### src/rtl/wb_arb_pkg.sv
// Shared types and widths for the register-file write-port arbiter.
package wb_arb_pkg;

  localparam int DATA_W     = 8;
  localparam int REG_ADDR_W = 3;
  localparam int NUM_REGS   = 8;

  typedef struct packed {
    logic [REG_ADDR_W-1:0] rd;
    logic [DATA_W-1:0]     data;
  } wb_req_t;

  typedef enum logic [1:0] {
    GNT_NONE,
    GNT_PIPE,
    GNT_MCU
  } gnt_src_e;

endpackage

### src/rtl/wb_arb_fifo.sv
// DEPTH-entry synchronous FIFO of MCU writeback requests with full/empty flags.
module wb_arb_fifo
  import wb_arb_pkg::*;
#(
  parameter int DEPTH = 2
) (
  input  logic    clk,
  input  logic    reset,
  input  logic    push,
  input  logic    pop,
  input  wb_req_t wr_req,
  output wb_req_t rd_req,
  output logic    full,
  output logic    empty
);

  localparam int PTR_W = (DEPTH > 1) ? $clog2(DEPTH) : 1;
  localparam int CNT_W = $clog2(DEPTH) + 1;

  function automatic logic [PTR_W-1:0] ptr_inc(input logic [PTR_W-1:0] p);
    return (p == PTR_W'(DEPTH - 1)) ? '0 : p + PTR_W'(1);
  endfunction

  wb_req_t          mem_q [DEPTH];
  wb_req_t          mem_d [DEPTH];
  logic [PTR_W-1:0] wr_ptr_q, wr_ptr_d;
  logic [PTR_W-1:0] rd_ptr_q, rd_ptr_d;
  logic [CNT_W-1:0] count_q, count_d;
  logic             do_push, do_pop;

  assign full    = (count_q == CNT_W'(DEPTH));
  assign empty   = (count_q == '0);
  assign do_push = push && !full;
  assign do_pop  = pop && !empty;
  assign rd_req  = mem_q[rd_ptr_q];

  always_comb begin
    mem_d    = mem_q;
    wr_ptr_d = wr_ptr_q;
    rd_ptr_d = rd_ptr_q;
    count_d  = count_q;
    if (do_push) begin
      mem_d[wr_ptr_q] = wr_req;
      wr_ptr_d        = ptr_inc(wr_ptr_q);
    end
    if (do_pop) begin
      rd_ptr_d = ptr_inc(rd_ptr_q);
    end
    if (do_push && !do_pop) begin
      count_d = count_q + CNT_W'(1);
    end else if (!do_push && do_pop) begin
      count_d = count_q - CNT_W'(1);
    end
  end

  always_ff @(posedge clk) begin
    if (reset) begin
      wr_ptr_q <= '0;
      rd_ptr_q <= '0;
      count_q  <= '0;
    end else begin
      wr_ptr_q <= wr_ptr_d;
      rd_ptr_q <= rd_ptr_d;
      count_q  <= count_d;
    end
  end

  // Entry storage carries data only, so it is left out of reset.
  always_ff @(posedge clk) begin
    mem_q <= mem_d;
  end

endmodule

### src/rtl/wb_port_arbiter.sv
// Arbitrates the register-file write port between pipeline writeback and buffered MCU results.
// Define WB_ARB_STARVE_EN to add the starvation guard (wait counter + one-cycle stall_pipe).
module wb_port_arbiter
  import wb_arb_pkg::*;
#(
  parameter int DEPTH        = 2,
  parameter int STARVE_LIMIT = 4
) (
  input  logic                  clk,
  input  logic                  reset,
  input  logic                  RegWrite_WB,
  input  logic [REG_ADDR_W-1:0] rd_WB,
  input  logic [DATA_W-1:0]     write_data_WB,
  input  logic                  mc_valid,
  input  logic [REG_ADDR_W-1:0] mc_rd,
  input  logic [DATA_W-1:0]     mc_data,
  output logic                  mc_ready,
  output logic                  rf_we,
  output logic [REG_ADDR_W-1:0] rf_waddr,
  output logic [DATA_W-1:0]     rf_wdata,
  output logic                  stall_pipe,
  output logic [NUM_REGS-1:0]   pending_mask
);

  if (!(DEPTH == 2 || DEPTH == 4)) begin : g_bad_depth
    $error("wb_port_arbiter: DEPTH must be 2 or 4");
  end
  if (STARVE_LIMIT < 1 || STARVE_LIMIT > 15) begin : g_bad_limit
    $error("wb_port_arbiter: STARVE_LIMIT must be in 1..15");
  end

  wb_req_t               mc_req, head;
  logic                  fifo_full, fifo_empty, push, pop, stall_cur;
  gnt_src_e              gnt_src;
  logic                  rf_we_q, rf_we_d;
  logic [REG_ADDR_W-1:0] rf_waddr_q, rf_waddr_d;
  logic [DATA_W-1:0]     rf_wdata_q, rf_wdata_d;
  logic [NUM_REGS-1:0]   pending_q, pending_d;

  assign mc_req   = '{rd: mc_rd, data: mc_data};
  assign mc_ready = !fifo_full;
  assign push     = mc_valid && !fifo_full;

  wb_arb_fifo #(.DEPTH(DEPTH)) u_fifo (
    .clk    (clk),
    .reset  (reset),
    .push   (push),
    .pop    (pop),
    .wr_req (mc_req),
    .rd_req (head),
    .full   (fifo_full),
    .empty  (fifo_empty)
  );

  always_comb begin
    gnt_src = GNT_NONE;
    if (stall_cur) begin
      gnt_src = fifo_empty ? GNT_NONE : GNT_MCU;
    end else if (RegWrite_WB) begin
      gnt_src = GNT_PIPE;
    end else if (!fifo_empty) begin
      gnt_src = GNT_MCU;
    end
  end

  assign pop = (gnt_src == GNT_MCU);

  always_comb begin
    rf_we_d    = 1'b0;
    rf_waddr_d = '0;
    rf_wdata_d = '0;
    case (gnt_src)
      GNT_PIPE: begin
        rf_we_d    = 1'b1;
        rf_waddr_d = rd_WB;
        rf_wdata_d = write_data_WB;
      end
      GNT_MCU: begin
        rf_we_d    = 1'b1;
        rf_waddr_d = head.rd;
        rf_wdata_d = head.data;
      end
      default: ;
    endcase
    // A same-cycle push to the popped rd must leave its bit set, so set after clear.
    pending_d = pending_q;
    if (pop)  pending_d[head.rd] = 1'b0;
    if (push) pending_d[mc_rd]   = 1'b1;
  end

  always_ff @(posedge clk) begin
    if (reset) begin
      rf_we_q    <= 1'b0;
      rf_waddr_q <= '0;
      rf_wdata_q <= '0;
      pending_q  <= '0;
    end else begin
      rf_we_q    <= rf_we_d;
      rf_waddr_q <= rf_waddr_d;
      rf_wdata_q <= rf_wdata_d;
      pending_q  <= pending_d;
    end
  end

  assign rf_we        = rf_we_q;
  assign rf_waddr     = rf_waddr_q;
  assign rf_wdata     = rf_wdata_q;
  assign pending_mask = pending_q;

`ifdef WB_ARB_STARVE_EN
  localparam logic [3:0] LIMIT = 4'(STARVE_LIMIT);

  logic [3:0] cnt_q, cnt_d;
  logic       stall_q, stall_d;

  // Counter saturates so a blocked head never wraps back below the limit.
  always_comb begin
    cnt_d = cnt_q;
    if (fifo_empty || pop) begin
      cnt_d = '0;
    end else if (cnt_q != 4'hF) begin
      cnt_d = cnt_q + 4'd1;
    end
    stall_d = !stall_q && !fifo_empty && !pop && (cnt_q == LIMIT);
  end

  always_ff @(posedge clk) begin
    if (reset) begin
      cnt_q   <= '0;
      stall_q <= 1'b0;
    end else begin
      cnt_q   <= cnt_d;
      stall_q <= stall_d;
    end
  end

  assign stall_cur  = stall_q;
  assign stall_pipe = stall_q;
`else
  assign stall_cur  = 1'b0;
  assign stall_pipe = 1'b0;
`endif

`ifndef SYNTHESIS
  // Decode must hold back any pipeline write to a register with an MCU result in flight.
  always_ff @(posedge clk) begin
    if (!reset && RegWrite_WB) begin
      assert (!pending_q[rd_WB])
        else $error("wb_port_arbiter: pipeline write to pending rd %0d", rd_WB);
    end
  end
`endif

endmodule

### config.mk
export PLATFORM = asap7
export DESIGN_NAME = wb_port_arbiter
export DESIGN_NICKNAME = d
export VERILOG_FILES = /design/src/rtl/wb_arb_pkg.sv /design/src/rtl/wb_arb_fifo.sv /design/src/rtl/wb_port_arbiter.sv
export SDC_FILE = /design/constraint.sdc
export NUM_CORES = 1
export LEC_CHECK = 0
export ABC_AREA = 1
export BUFFER_PORTS_ARGS = -buffer_cell BUFx2_ASAP7_75t_R
export CAP_MARGIN = 20
export CORE_ASPECT_RATIO = 0.75
export CORE_MARGIN = 2
export CORE_UTILIZATION = 25
export CORNER = TC
export CTS_BUF_LIST = BUFx4_ASAP7_75t_R
export CTS_CLUSTER_SIZE = 14
export DETAILED_ROUTE_END_ITERATION = 10
export SLEW_MARGIN = 30
export SYNTH_ARGS = -nofsm -noshare
export SYNTH_HDL_FRONTEND = slang
export SYNTH_SLANG_ARGS = --single-unit
### constraint.sdc
# times in ps, capacitances in fF
create_clock -name clk -period 630 [get_ports clk]
set_input_delay 126 -clock clk [delete_from_list [all_inputs] [get_ports clk]]
set_output_delay 126 -clock clk [all_outputs]
set_load 2 [all_outputs]
==> flow_summary.yaml, run 1 <==
drt:
  avgViaCountPerCell: 5.47
  routedWlPerCell_um: 1.75
  dr.first_iter.drc_count: 53
  detail_route.wirelength_um: 643
  first_pass_iteration_count_of_the_detailed_router: 4
  via_count: 2012
  drc_errors: 0
  final_antenna_net_count: 0
floorplanning:
  top_level_ports: 48
  initial_utilization_pct: 25.5
  die_height_um: 13.9
  die_x_extent_um: 17.2
  core_area_um2: 128
  rows: 36
  die_area_um2: 238
clock_network:
  tritoncts.num_buffers: 5
  clockRootBuffer: "BUFx4_ASAP7_75t_R"
  htree_levels: 2
  clkLatencyLatePin_ps: 57
  clock_sink_count: 46
  worst_setup_hold_path_clk_slew_ps: 27
  cts_resized: 0
  ctsHoldBuffers: 0
  post-cts-setup-buffers: 0
  cts_tree: "built"
  ctsLongestPathBuffers: 2
pwr:
  power-per-cell-area_nw_per_um2: 9030
  vdd.ir_drop.worst_mv: 1.73
  power.static_leakage_nw: 28.9
placement:
  io_buffers: 46
  dpl-instance-area_um2: 36.7
  hpwl_um: 519
  gp_routability_congestion: 0.515
  pre_cts_slack_ps: 257
worst_setup_path:
  class_of_the_most_critical_setup_path: "register to register"
  crit_fanout: 19
  timing.reg2reg.worst_path_depth: 6
  startpoint_class: "register"
  end_kind: "register"
  cp_cell_sequence: "INVx1 > NAND2x1 > NAND2x1 > NAND2x1 > OAI21x1 > AOI21x1"
  crit_required_ps: 674
  critical-path-max-stage-delay_ps: 135
  timing.critical_path.mode_cell: "NAND2x1_ASAP7_75t_R"
  crit_arrival_ps: 415
  slowest_stage: "DFFHQNx1_ASAP7_75t_R"
logic_synthesis:
  netlist_instances: 255
  synth.avg_cell_area_um2: 0.128
  synth_cell_type_count: 22
  syn-cell-area_um2: 32.5
  synth_seq_cells: 46
  net_count_after_synthesis: 281
  postSynth.asyncResetShare_pct: 0
  synth_seq_area_share_pct: 41.2
  dominantRegCellSynth: "DFFHQNx1_ASAP7_75t_R"
  yosys_warnings: 1
sta:
  worst_slew_pin_slew_ps: 188
  layout_min_cycle_time_ps: 371
  maximum_achievable_frequency_ghz: 2.70
  final_max_slew_viol_count: 0
  rsz0062_at_grt: "false"
  final.period_utilization_pct: 58.9
  timing.final.hold_violations: 0
  max-slew-margin-rel_pct: 41.2
  setup_violations: 0
  setup-tns-final_ps: 0
  hold_slack_ps: 62.8
  clock_skews_ps: 3.31
  setup_ws_ps: 259
finish:
  num-fill-cells: 610
  drive_gt1_share_pct: 26.7
  layout-area-overhead-vs-synth_pct: 15.3
  final_net_count: 321
  diodes: 0
  design_area_um2: 37.5
  postLayoutCoreUtil_pct: 29.4
global_route:
  globalRoute.totalOverflow: 0
  grt_max_degree: 24
  wire_length_of_the_first_global_routing_pass_um: 1040
  grt_pass1_vias: 1950
  grt_usage_pct: 3.45
outcome:
  outcome: "finished clean"
hold_path:
  hp-class: "register to register"
  timing.hold.worst_path_depth: 3
job:
  reported_max_cap_violation_count: 0
-- power breakdown --
| group | switching, mW | total, mW | internal [mW] | leakage, nW |
|---|---|---|---|---|
| Clock | 0.0286 | 0.0472 | 0.0187 | 0.895 |
| Sequential | 0.0269 | 0.160 | 0.133 | 10.4 |
| Combinational | 0.0724 | 0.132 | 0.0595 | 17.6 |
-- placed cells by master, fill, tap and decap left out, types with 6 or more instances in the layout --
cell type / count
BUFx4_ASAP7_75t_R: 6
AOI21x1_ASAP7_75t_R: 21
NOR2x1_ASAP7_75t_R: 48
AO21x1_ASAP7_75t_R: 13
OAI21x1_ASAP7_75t_R: 23
DFFHQNx1_ASAP7_75t_R: 46
AO21x2_ASAP7_75t_R: 11
BUFx2_ASAP7_75t_R: 46
INVx1_ASAP7_75t_R: 33
AND2x2_ASAP7_75t_R: 6
NAND2x1_ASAP7_75t_R: 22
-- cell families (layout without fill, tap and decap cells) --
logic type | after synthesis | after routing | synth area share [%]
simple gates | 85 | 85 | 23.9
compound gates | 72 | 72 | 24.2
buf+inv | 49 | 90 | 9.50
flops | 46 | 46 | 41.2
xor+xnor | 2 | 2 | 0.986
other cells | 1 | 1 | 0.134
-- cells in the mapped netlist (2+ instances only) --
cell	number	area share [%]
OR3x1_ASAP7_75t_R	4	1.1
DFFHQNx1_ASAP7_75t_R	46	41
OAI21x1_ASAP7_75t_R	23	8.2
INVx1_ASAP7_75t_R	33	4.4
AO21x1_ASAP7_75t_R	13	3.5
NAND3x1_ASAP7_75t_R	4	2.0
AOI22x1_ASAP7_75t_R	2	0.90
BUFx2_ASAP7_75t_R	8	1.8
AO21x2_ASAP7_75t_R	11	3.4
BUFx3_ASAP7_75t_R	3	0.81
NOR2x1_ASAP7_75t_R	48	13
AND2x2_ASAP7_75t_R	6	1.6
OA21x2_ASAP7_75t_R	2	0.63
NAND2x1_ASAP7_75t_R	22	5.9
AOI21x1_ASAP7_75t_R	21	7.5
BUFx6f_ASAP7_75t_R	3	1.3
-- per-layer routing --
layer / vias up / wire (µm) / GRT usage, %
M1: 875 / - / -
M2: 1027 / 316 / 8.71
M3: 76 / 228 / 4.84
M4: 34 / 52 / 1.71
M5: 0 / 46 / 1.97
M6: 0 / 0 / 0
M7: - / 0 / 0
-- path summary, 6_finish.rpt --
path / slack, ps / end / startpoint
max: 259 / pending_mask[7] / u_fifo.rd_ptr_q
min: 63 / pending_mask[0] / pending_mask[0]
max reg2reg: 259 / pending_mask[7] / u_fifo.rd_ptr_q
min reg2reg: 63 / pending_mask[0] / pending_mask[0]
-- area by class of cell --
| type | instances | area [µm²] | area share (%) |
|---|---|---|---|
| clock buffer | 6 | 0.612 | 1.63 |
| tie | 1 | 0.0437 | 0.117 |
| timing repair buffer | 48 | 3.65 | 9.72 |
| sequential | 46 | 13.4 | 35.8 |
| clock inverter | 2 | 0.160 | 0.428 |
| multi-input combinational | 159 | 16.0 | 42.6 |
| tap | 72 | 2.10 | 5.60 |
| inverter | 34 | 1.55 | 4.12 |
-- critical path, delay by kind of cell (launching register included) --
kind	cells	cell delay, ps
buffers and inverters	1	102
DFF	1	135
AOI/OAI and AO/OA	2	27
and+or+nand+nor	3	90
-- state kept, by name, indices dropped and copies added, names as in the netlist --
name	cells
rf_we	1
u_fifo.count_q	2
rf_wdata	8
pending_mask	8
u_fifo.mem_q	22
u_fifo.wr_ptr_q	1
u_fifo.rd_ptr_q	1
rf_waddr	3
-- stage by stage --
stage,std cells,power (mW)
after floorplan,255,0.281
after global placement,358,0.293
after detailed placement,360,0.297
after CTS,368,0.341
after global routing,368,0.354
final,368,0.339
No activity file was read; power rests on OpenSTA's default activity.
==> run 2, diff against run 1 <==
clock period = 360 ps   (was 630 ps; I/O delays follow)
==> run 2 against run 1 <==
Sequential share of layout area is 0.11 points higher. Routed wire length is 1.1% higher. Total power is 74% higher. Via count is 1.3% higher. Critical endpoint is now u_fifo.mem_q[0]. Largest cell class unchanged. Largest power group unchanged.
==> flow_summary.yaml, run 2 (synthesis gave the netlist of run 1 again) <==
outcome:
  outcome: "finished clean"
pwr:
  power.static_leakage_nw: 28.7
  vdd.ir_drop.worst_mv: 2.77
  power-per-cell-area_nw_per_um2: 15800
floorplanning:
  core_area_um2: 128
  top_level_ports: 48
  initial_utilization_pct: 25.5
  die_height_um: 13.9
  die_area_um2: 238
  die_x_extent_um: 17.2
  rows: 36
clock_network:
  clockRootBuffer: "BUFx4_ASAP7_75t_R"
  tritoncts.num_buffers: 5
  htree_levels: 2
  cts_tree: "built"
  worst_setup_hold_path_clk_slew_ps: 27
  clkLatencyLatePin_ps: 57
  cts_resized: 0
  ctsHoldBuffers: 0
  ctsLongestPathBuffers: 2
  clock_sink_count: 46
  post-cts-setup-buffers: 0
finish:
  postLayoutCoreUtil_pct: 29.3
  largest_register_ffs: 22
  layout.cells.most_common_list: "48 x NOR2x1_ASAP7_75t_R, 46 x BUFx2_ASAP7_75t_R, 46 x DFFHQNx1_ASAP7_75t_R, 33 x INVx1_ASAP7_75t_R, 23 x OAI21x1_ASAP7_75t_R"
  finalNonFillerCells: 368
  diodes: 0
  largest_register: "u_fifo.mem_q"
  drive_gt1_share_pct: 26.7
  layout-area-overhead-vs-synth_pct: 14.9
  mostFrequentLayoutCell: "NOR2x1_ASAP7_75t_R"
  num-fill-cells: 608
  final_net_count: 321
hold_path:
  hp-class: "primary input to register"
  min-delay-start: "write_data_WB[1]"
  worst_hold_path.endpoint: "rf_wdata[1]"
  timing.hold.worst_path_depth: 3
drt:
  wirelength_m2_um: 302
  first_pass_iteration_count_of_the_detailed_router: 4
  dr.first_iter.drc_count: 41
  routedWlPerCell_um: 1.77
  via_count: 2038
  m3RoutedLength_um: 258
  avgViaCountPerCell: 5.54
  routed.top_layer: "M5"
  detail_route.wirelength_um: 650
  wl_m4_um: 59
  drc_errors: 0
  final_antenna_net_count: 0
worst_setup_path:
  startpoint_class: "register"
  crit_required_ps: 405
  crit_fanout: 23
  class_of_the_most_critical_setup_path: "register to register"
  regToRegEndpoint: "u_fifo.mem_q[0]"
  slowest_stage: "DFFHQNx1_ASAP7_75t_R"
  cp_cell_sequence: "INVx5 > OAI21x1 > NOR2x2 > NOR2x1 > AO21x2"
  crit_arrival_ps: 327
  regToRegStartpoint: "u_fifo.count_q[0]"
  critical-path-max-stage-delay_ps: 90
  timing.reg2reg.worst_path_depth: 5
  end_kind: "register"
  ff2ff_setup_slack_ps: 79
sta:
  clock_skews_ps: 3.41
  final.period_utilization_pct: 78.2
  setup_ws_ps: 78.5
  final_max_slew_viol_count: 0
  layout_min_cycle_time_ps: 281
  maximum_achievable_frequency_ghz: 3.55
  setup_violations: 0
  rsz0062_at_grt: "false"
  setup-tns-final_ps: 0
  max-slew-margin-rel_pct: 55.2
  worst_slew_pin_slew_ps: 143
  timing.final.hold_violations: 0
global_route:
  grt_pass1_vias: 1941
  grt_usage_pct: 3.37
  grt_max_degree: 24
  globalRoute.totalOverflow: 0
  wire_length_of_the_first_global_routing_pass_um: 1030
job:
  reported_max_cap_violation_count: 0
placement:
  pre_cts_slack_ps: 80.8
  io_buffers: 46
  hpwl_um: 518
  placed_cells: 360
  gp_routability_congestion: 0.530
run 2: how the worst max path moves through the flow:
stage	from	cells after the start	slack (ps)	end
after CTS	u_fifo.count_q[1]	3	79	mc_ready
after detailed placement	u_fifo.count_q[0]	5	81	u_fifo.mem_q[5]
after floorplan	u_fifo.count_q[0]	7	132	u_fifo.mem_q[10]
after global placement	u_fifo.count_q[0]	5	83	u_fifo.mem_q[0]
final	u_fifo.count_q[0]	5	79	u_fifo.mem_q[0]
after global routing	u_fifo.count_q[0]	5	68	u_fifo.mem_q[5]
run 2: per-layer routing:
layer / vias up / GRT usage, %
M7: - / 0
M6: 0 / 0
M5: 0 / 1.37
M4: 28 / 1.57
M3: 84 / 5.47
M2: 1051 / 8.21
M1: 875 / -
run 2: power breakdown:
part / internal, mW / switching (mW)
Sequential: 0.232 / 0.0402
Combinational: 0.101 / 0.134
Clock: 0.0327 / 0.0499
run 2: area by class of cell:
class | instances | area [µm²] | share of cell area (%)
Clock buffer | 6 | 0.612 | 1.64
Clock inverter | 2 | 0.160 | 0.429
Inverter | 34 | 1.55 | 4.13
Multi-Input combinational cell | 159 | 16.0 | 42.8
Sequential cell | 46 | 13.4 | 35.9
Tap cell | 72 | 2.10 | 5.61
Tie cell | 1 | 0.0437 | 0.117
Timing Repair Buffer | 48 | 3.53 | 9.43
run 2: critical path: cells and delay by family, from the launching register on:
kind / cells / cell delay, ps
AOI/OAI and AO/OA: 2 / 67
and+or+nand+nor: 2 / 89
buffers and inverters: 1 / 15
DFF: 1 / 90
run 2: stage by stage:
step           power (mW)  hold WS [ps]  area (µm²)
6_report            0.591          32.9        37.4
5_1_grt             0.614          31.2        37.4
4_1_cts             0.595          31.6        37.4
3_5_place_dp        0.517          63.1        36.6
3_3_place_gp        0.516          62.6        36.6
2_1_floorplan       0.492          70.1        32.5
